$ cat config.mk
export PLATFORM = ihp-sg13g2
export DESIGN_NAME = hazard_ctrl
export DESIGN_NICKNAME = d
export VERILOG_FILES = /design/src/rtl/hazard_ctrl_pkg.sv /design/src/rtl/hazard_detect.sv /design/src/rtl/hazard_ctrl.sv
export SDC_FILE = /design/constraint.sdc
export NUM_CORES = 1
export LEC_CHECK = 0
export ABC_AREA = 1
export ABC_CLOCK_PERIOD_IN_PS = 800
export BUFFER_PORTS_ARGS = -buffer_cell sg13g2_buf_2
export CAP_MARGIN = 20
export CORE_MARGIN = 18
export CORE_UTILIZATION = 26
export CTS_CLUSTER_DIAMETER = 80
export CTS_CLUSTER_SIZE = 6
export DETAILED_ROUTE_END_ITERATION = 10
export HOLD_SLACK_MARGIN = 0.06
export PLACE_DENSITY = 0.9
export SYNTH_ARGS = -nofsm -noshare
export SYNTH_HDL_FRONTEND = slang
export SYNTH_SLANG_ARGS = --single-unit
$ cat constraint.sdc
create_clock -name clk -period 0.8 [get_ports clk]
set_clock_uncertainty 0.15 [all_clocks]
set_input_delay 0 -clock clk [delete_from_list [all_inputs] [get_ports clk]]
set_output_delay 0 -clock clk [all_outputs]
set_load 0.005 [all_outputs]
$ cat src/rtl/hazard_ctrl_pkg.sv
// Shared pipeline definitions for the hazard controller: ctrl bit indices,
// opcodes, FSM state encoding and the NOP instruction word.
// Pure declarations; no logic, no latency, no flow control.
package hazard_ctrl_pkg;

  // Bit positions in the 8-bit ctrl word {RegDst,ALUSrc,MemtoReg,RegWrite,MemRead,MemWrite,Branch,Jump}
  localparam int CTRL_JUMP     = 0;
  localparam int CTRL_BRANCH   = 1;
  localparam int CTRL_MEMWRITE = 2;
  localparam int CTRL_MEMREAD  = 3;
  localparam int CTRL_REGWRITE = 4;
  localparam int CTRL_MEMTOREG = 5;
  localparam int CTRL_ALUSRC   = 6;
  localparam int CTRL_REGDST   = 7;

  // Opcodes that matter for the rt-source check
  localparam logic [5:0] OP_RTYPE = 6'd0;
  localparam logic [5:0] OP_BEQ   = 6'd4;
  localparam logic [5:0] OP_BNE   = 6'd5;
  localparam logic [5:0] OP_LW    = 6'd35;
  localparam logic [5:0] OP_SW    = 6'd43;

  localparam logic [31:0] NOP_INST = 32'h0000_0000;

  typedef enum logic {
    ST_RUN   = 1'b0,
    ST_STALL = 1'b1
  } hz_state_t;

  // True when the instruction reads rt as a source register
  function automatic logic reads_rt(input logic [5:0] op);
    return (op == OP_RTYPE) || (op == OP_BEQ) || (op == OP_BNE) || (op == OP_SW);
  endfunction

endpackage

$ cat src/rtl/hazard_detect.sv
// Load-use compare: EX-stage load destination (rt) against ID-stage sources.
// Latency: purely combinational, same cycle.
// Backpressure: none; the result feeds the stall decision in hazard_ctrl.
module hazard_detect
  import hazard_ctrl_pkg::*;
(
  input  logic       mem_read_ex,
  input  logic [4:0] rt_ex,
  input  logic [5:0] op_id,
  input  logic [4:0] rs_id,
  input  logic [4:0] rt_id,
  output logic       lu_hit
);

  // A load into $0 never creates a dependency; rt only counts for rt-reading opcodes
  always_comb begin
    lu_hit = mem_read_ex && (rt_ex != 5'd0) &&
             ((rt_ex == rs_id) || ((rt_ex == rt_id) && reads_rt(op_id)));
  end

endmodule

$ cat src/rtl/hazard_ctrl.sv
// Pipeline hazard controller: load-use stall, branch/jump flush, PC/IF/ID/ID-EX control.
// Latency: outputs combinational from state and inputs; stall lasts LU_STALL_CYCLES cycles.
// Backpressure: stall holds PC and IF/ID and bubbles ID/EX. Optional stats via HAZARD_STATS_EN.
module hazard_ctrl
  import hazard_ctrl_pkg::*;
#(
  parameter int unsigned LU_STALL_CYCLES = 1
) (
  input  logic        clk,
  input  logic        rst_n,
  input  logic [31:0] inst_ID,
  input  logic [31:0] inst_EX,
  input  logic [7:0]  ctrl_EX,
  input  logic        branch_taken_EX,
  input  logic        jump_ID,
  output logic        pc_write,
  output logic        ifid_write,
  output logic        ifid_flush,
  output logic        idex_bubble,
  output logic [31:0] stall_cnt,
  output logic [31:0] flush_cnt
);

  hz_state_t  state;
  logic [2:0] scnt;
  logic       lu_hit;
  logic       do_branch;
  logic       do_stall;
  logic       do_jump;
  logic       unused_bits;

  hazard_detect u_detect (
    .mem_read_ex (ctrl_EX[CTRL_MEMREAD]),
    .rt_ex       (inst_EX[20:16]),
    .op_id       (inst_ID[31:26]),
    .rs_id       (inst_ID[25:21]),
    .rt_id       (inst_ID[20:16]),
    .lu_hit      (lu_hit)
  );

  assign unused_bits = ^{inst_ID[15:0], inst_EX[31:21], inst_EX[15:0], ctrl_EX[7:4], ctrl_EX[2:0]};

  // Priority decode: branch beats stall beats jump; lu_hit only matters in RUN
  always_comb begin
    do_branch = branch_taken_EX;
    do_stall  = !do_branch && ((state == ST_STALL) || lu_hit);
    do_jump   = !do_branch && !do_stall && jump_ID;
  end

  // Output pattern; reset overrides everything so the pipe holds a bubble while rst_n is low
  always_comb begin
    pc_write    = 1'b1;
    ifid_write  = 1'b1;
    ifid_flush  = 1'b0;
    idex_bubble = 1'b0;
    if (!rst_n) begin
      pc_write    = 1'b0;
      ifid_write  = 1'b0;
      ifid_flush  = 1'b1;
      idex_bubble = 1'b1;
    end else if (do_branch) begin
      ifid_flush  = 1'b1;
      idex_bubble = 1'b1;
    end else if (do_stall) begin
      pc_write    = 1'b0;
      ifid_write  = 1'b0;
      idex_bubble = 1'b1;
    end else if (do_jump) begin
      ifid_flush  = 1'b1;
    end
  end

  // Stall FSM: a single-cycle stall needs no extra state since the bubble clears MemRead in EX
  always_ff @(posedge clk or negedge rst_n) begin
    if (!rst_n) begin
      state <= ST_RUN;
      scnt  <= 3'd0;
    end else if (do_branch) begin
      state <= ST_RUN;
      scnt  <= 3'd0;
    end else if (state == ST_STALL) begin
      scnt <= scnt - 3'd1;
      if (scnt == 3'd1) begin
        state <= ST_RUN;
      end
    end else if (lu_hit && (LU_STALL_CYCLES > 1)) begin
      state <= ST_STALL;
      scnt  <= 3'(LU_STALL_CYCLES - 1);
    end
  end

`ifdef HAZARD_STATS_EN
  // Saturating event counters for stall cycles and flush cycles
  always_ff @(posedge clk or negedge rst_n) begin
    if (!rst_n) begin
      stall_cnt <= 32'd0;
      flush_cnt <= 32'd0;
    end else begin
      if (do_stall && (stall_cnt != 32'hFFFF_FFFF)) begin
        stall_cnt <= stall_cnt + 32'd1;
      end
      if ((do_branch || do_jump) && (flush_cnt != 32'hFFFF_FFFF)) begin
        flush_cnt <= flush_cnt + 32'd1;
      end
    end
  end
`else
  // Stats disabled: counters read as zero
  always_comb begin
    stall_cnt = 32'd0;
    flush_cnt = 32'd0;
  end
`endif

endmodule

== After elaboration in Yosys (flattened, before gate mapping) ==
Index checks and enable logic that the tools add are counted.

* Register bits: 4
* Input port bits: 76
* Output and inout bits: 68
* Word-level logic and storage cells: 40

* $add $sub $neg: 1
* Equality and inequality tests: 6
* Multiplexer cells: 15
* Reductions and logical operators: 16

{| class="wikitable"
|+ Operators with widths
! kind !! count
|-
| 1-bit 2-to-1 mux || 13
|-
| 6-bit by 3-bit == test with 1-bit output, second input constant || 2
|-
| 5-bit == test || 2
|-
| 6-bit == test, second input constant || 1
|-
| 1-bit logical AND || 6
|-
| 6-bit logical NOT || 1
|-
| 3-bit 2-to-1 mux || 2
|-
| 1-bit logical OR || 5
|-
| 5-bit nonzero test || 1
|-
| 3-bit by 1-bit == test with 1-bit output, second input constant || 1
|-
| 3-bit by 1-bit subtractor with 3-bit output, second input constant || 1
|-
| 1-bit logical NOT || 2
|-
| 2-bit nonzero test || 1
|}

== Longest topological paths before layout ==
* Depth in word-level cells: 16
* Depth in mapped cells: 12
* Mapped depth without buffers: 11

== Hierarchy ==
From an unflattened synthesis, not the netlist that was laid out.

* Cells, all modules: 135
* Area, all modules: 1,275.5 sq um

{| class="wikitable"
|+ Modules (own cells, without submodules)
! module !! times used !! cells each !! area an instance (sq um) !! sequential area each (sq um)
|-
| hazard_ctrl || 1 || 94 || 876.4 || 196.0
|-
| hazard_detect || 1 || 41 || 399.1 || 0.0
|}

== Least setup slack after synthesis ==
No wires, ideal clock.

* Path kind: flip-flop to flip-flop
* Start point: register scnt[0]
* End point: register scnt[2]
* Library setup time: 123 ps
* Data arrival time: 480 ps
* Data required time: 527 ps
* Path slack: 46 ps
* Cell stages (with the launch flop): 6
* Path buffers: 0
* Period minus slack after synthesis: 754 ps
* Cell sequence: dfrbpq_1 -> inv_1 -> nand2_1 -> nor2_1 -> o21ai_1 -> a21oi_1

* Cells in the longest elaborated chain, start to end: 3

{| class="wikitable"
|+ Ends and longest elaborated chain
! what !! RTL line !! text
|-
| from (decl) || hazard_ctrl.sv:25 || <nowiki>logic [2:0] scnt;</nowiki>
|-
| from (signal assigned) || hazard_ctrl.sv:82 || <nowiki>scnt <= scnt - 3'd1;</nowiki>
|-
| from (signal assigned) || hazard_ctrl.sv:88 || <nowiki>scnt <= 3'(LU_STALL_CYCLES - 1);</nowiki>
|-
| 3-bit by 1-bit subtractor with 3-bit output || hazard_ctrl.sv:82 ||
|-
| 3-bit 2-to-1 mux || hazard_ctrl.sv:81 || <nowiki>end else if (state == ST_STALL) begin</nowiki>
|-
| 3-bit 2-to-1 mux || hazard_ctrl.sv:78 || <nowiki>end else if (do_branch) begin</nowiki>
|}

Every way passes these cells. The select of a mux whose other input is x is not followed.
A chain may end at the register's enable or synchronous reset.

== Worst setup path after layout ==
* Start point: input port inst_ID[28]
* End point: output port pc_write

* Cells in the longest elaborated chain, start to end: 12
* Elaborated cells on any way between the ends: 15
* Classes of those cells: eq/ne (3); mux (3); reduce/logical (9)

{| class="wikitable"
|+ Ends and longest elaborated chain
! what !! RTL line !! text
|-
| from (decl) || hazard_ctrl.sv:11 || <nowiki>input logic [31:0] inst_ID,</nowiki>
|-
| 6-bit by 3-bit == test with 1-bit output / 6-bit logical NOT (equally long branches) || hazard_ctrl_pkg.sv:32 || <nowiki>return (op == OP_RTYPE) || (op == OP_BEQ) || (op == OP_BNE) || (op == OP_SW);</nowiki>
|-
| 1-bit logical OR (2 in a row) || hazard_ctrl_pkg.sv:32 ||
|-
| 1-bit logical OR * || hazard_ctrl_pkg.sv:32 ||
|-
| 1-bit logical AND * || hazard_detect.sv:18 || <nowiki>((rt_ex == rs_id) || ((rt_ex == rt_id) && reads_rt(op_id)));</nowiki>
|-
| 1-bit logical OR * || hazard_detect.sv:18 ||
|-
| 1-bit logical AND * || hazard_detect.sv:17 || <nowiki>lu_hit = mem_read_ex && (rt_ex != 5'd0) &&</nowiki>
|-
| 1-bit logical OR * || hazard_ctrl.sv:46 || <nowiki>do_stall = !do_branch && ((state == ST_STALL) || lu_hit);</nowiki>
|-
| 1-bit logical AND * || hazard_ctrl.sv:46 ||
|-
| 1-bit 2-to-1 mux * || hazard_ctrl.sv:64 || <nowiki>end else if (do_stall) begin</nowiki>
|-
| 1-bit 2-to-1 mux * || hazard_ctrl.sv:61 || <nowiki>end else if (do_branch) begin</nowiki>
|-
| 1-bit 2-to-1 mux * || hazard_ctrl.sv:56 || <nowiki>if (!rst_n) begin</nowiki>
|-
| to (decl) || hazard_ctrl.sv:16 || <nowiki>output logic pc_write,</nowiki>
|}

Mark *: on every way between the ends. The rest lies on a longest branch, timed or not.

==> flow_metrics.py <==
metrics = {
    "timing": {
        "slew_violations": 0,
        "fmax_mhz": 1187,
        "setup_slack_ns": -0.04223,
        "slew_headroom": 0.9446,
        "fin_crit_sh": 1.053,
        "drv_fanout": 0,
        "hold_viol": 0,
        "period_minus_slack_ns": 0.8422,
        "setup_viol": 4,
        "tightest_slew_ns": 0.1388,
        "grt_setup_unrepaired": "true",
    },
    "floorplan": {
        "core_area_mm2": 0.004318,
        "rows": 17,
        "n_tap_cell": 0,
        "fp.dieH_um": 103.8,
        "fp.dieW_um": 103.8,
        "die_area_mm2": 0.01078,
        "ios": 144,
        "floorplan.initialDensity": 0.2769,
    },
    "yosys": {
        "dominantRegCellSynth": "dfrbpq_1",
        "synth_area_mm2": 0.001196,
        "synth_top_area_cell": "buf_1",
        "ys_seq_area_frac": 0.1639,
        "synthesis.instances": 130,
        "synth.most_common_cell": "buf_1",
        "synth_common_cells": "buf_1 (65), nand2_1 (14), inv_1 (10)",
        "ys_types": 17,
        "avgSynthCellArea_um2": 9.198,
        "yosys_warnings": 1,
        "ys_ff_latch": 4,
        "synth.top_cells.by_area": "buf_1 (39%), dfrbpq_1 (16%), nand2_1 (8.5%), xor2_1 (6.1%), inv_1 (4.6%)",
        "yosysTopAreaCellShare": 0.3945,
    },
    "placement": {
        "place_congestion": 0.5859,
        "place_inst": 162,
        "dp_hpwl_um": 3176,
        "portBuffers": 29,
        "dpl_cell_area_mm2": 0.001481,
        "dp_slack_ns": -0.08303,
    },
    "worst_hold_path": {
        "min_from": "jump_ID",
        "hold_path.class": "primary input to primary output",
        "min_to": "ifid_flush",
        "whs_path_depth": 4,
    },
    "setup_path": {
        "critPathArrivalTime_ns": 0.69,
        "reg2reg_depth": 5,
        "r2r-start": "scnt[0]$_DFFE_PN0P_",
        "r2r_slack_ns": -0.02,
        "path_class": "primary input to primary output",
        "worst_setup_path_end_kind": "primary output",
        "startpoint_type": "primary input",
        "reg2reg_to": "scnt[2]$_DFFE_PN0P_",
        "crit_fanout": 3,
        "worst-endpoint-required_ns": 0.65,
    },
    "global_routing": {
        "overflow": 0,
        "grt_max_degree": 6,
        "grt_pass1_vias": 635,
        "grt_pass1_wl_um": 4809,
        "grt_antenna_before_repair": 0,
        "grt_usage": 0.04275,
    },
    "route": {
        "wl_metal4_um": 0,
        "post_drt_wl_per_cell_um": 20.88,
        "ant_nets": 0,
        "via_per_inst": 3.512,
        "drc_errors": 0,
        "drt-pass1-iter-count": 4,
        "drt_wl_total_um": 3508,
        "drt_first_iter_violations": 28,
        "wl_metal3_um": 1498,
        "vias": 590,
        "wl_metal2_um": 2009,
    },
    "clock_tree": {
        "clk_latency_ns": 0.14,
        "clockRootBuffer": "buf_2",
        "cts_num_sinks": 4,
        "cts_buffers": 3,
        "postCtsSetupBuffers": 0,
        "cts-htree-levels": 1,
        "cts.path.max_buffers": 2,
        "cts_tree": "built",
    },
    "run_status": {
        "violations": "negative setup slack",
        "status": "complete, but fails checks",
    },
    "power": {
        "total_power_uw": 596.7,
        "p_leak_nw": 172.1,
        "ir_drop_mv": 1.099,
        "p_per_area_mw_per_mm2": 354.8,
    },
    "layout": {
        "final_cells": 168,
        "nNetsFinal": 246,
        "postLayoutCellArea_mm2": 0.001682,
        "final_util": 0.3895,
        "diodes": 0,
        "syn2layout_area_growth_pct": 40.67,
        "drive_gt1_frac": 0.2560,
    },
    "flow_run": {
        "cap_violations": 0,
    },
}
## cells in the final DEF, fill, tap and decap left out
master / netlist / routed
tielo: 1 / 64
buf_2: 0 / 29
nand2_1: 14 / 12
inv_1: 10 / 10
xor2_1: 5 / 5
nor2_1: 7 / 5
buf_1: 65 / 5
nand2_2: 2 / 4
o21ai_1: 4 / 4
dfrbpq_1: 4 / 4
xnor2_1: 3 / 3
nand3_1: 3 / 3
dlygate4sd3_1: 0 / 3
nor2_2: 0 / 2
nor2b_1: 2 / 2
nor3_2: 0 / 2
nor3_1: 4 / 2
a21oi_1: 3 / 2
buf_16: 0 / 2
nor2b_2: 1 / 1
inv_4: 0 / 1
nor4_1: 1 / 1
a21oi_2: 0 / 1
buf_8: 0 / 1
## timing repair
item                                    4_1_cts  5_1_grt
endpoints found under the hold margin         8        0
endpoints found under the setup margin        5        6
hold buffers                                  3        0
pin swaps                                     2        4
gates resized for setup                       7        6
## stage by stage
stage               hold WS (ns)  setup TNS (ns)
finish                   0.07130         -0.1345
global route             0.08877         -0.5513
CTS                      0.06439         -0.1789
detailed placement      0.004454         -0.2177
global placement       -0.001782         -0.1757
floorplan               -0.09728               0
## power breakdown
part	internal, mW	switching (mW)
Combinational	0.0973	0.104
Sequential	0.270	0.00000000000000429
Clock	0.0731	0.0516
## registers in the layout (all words and copies together) (netlist names)
register and count:
state 1, scnt 3
## cell families (layout without fill, tap and decap cells)
logic type | after synthesis | in the layout | synth area share
buffers and inverters | 76 | 51 | 0.4461
AND/OR/NAND/NOR | 34 | 34 | 0.2337
XOR/XNOR | 8 | 8 | 0.09712
AO/OA/AOI/OAI | 7 | 7 | 0.05311
flip-flops | 4 | 4 | 0.1639
other | 1 | 64 | 0.006070
## routing by layer
layer / share of wire / GRT usage
Metal5: 0 / 0
Metal4: 0 / 0
Metal3: 0.43 / 0.06389
Metal2: 0.57 / 0.1136
## layout make-up
cell class | instances | area (um2)
Timing Repair Buffer | 37 | 435.5
Tie cell | 64 | 464.5
Inverter | 11 | 65.32
Multi-Input combinational cell | 49 | 493.5
Sequential cell | 4 | 196.0
Fill cell | 286 | 2636
Clock buffer | 3 | 27.22
## how the worst max path moves through the flow
stage | slack, ns | end | depth (start not counted) | start
after floorplan | 0.05 | scnt[2]$_DFFE_PN0P_ | 5 | scnt[0]$_DFFE_PN0P_
after global placement | -0.07 | pc_write | 11 | inst_EX[19]
after detailed placement | -0.08 | pc_write | 11 | inst_ID[28]
after CTS | -0.06 | pc_write | 11 | inst_ID[28]
after global routing | -0.13 | pc_write | 11 | inst_ID[19]
final | -0.04 | pc_write | 11 | inst_ID[28]
## critical path, stage by stage
cell	delay (ns)
buf_16	0.06
inv_4	0.02
nand2_2	0.04
o21ai_1	0.10
nor2b_1	0.12
nand2_1	0.07
nand2_2	0.04
nand2_2	0.06
nand2_2	0.04
a21oi_2	0.06
buf_2	0.08
(Power assumes the default switching activity.)
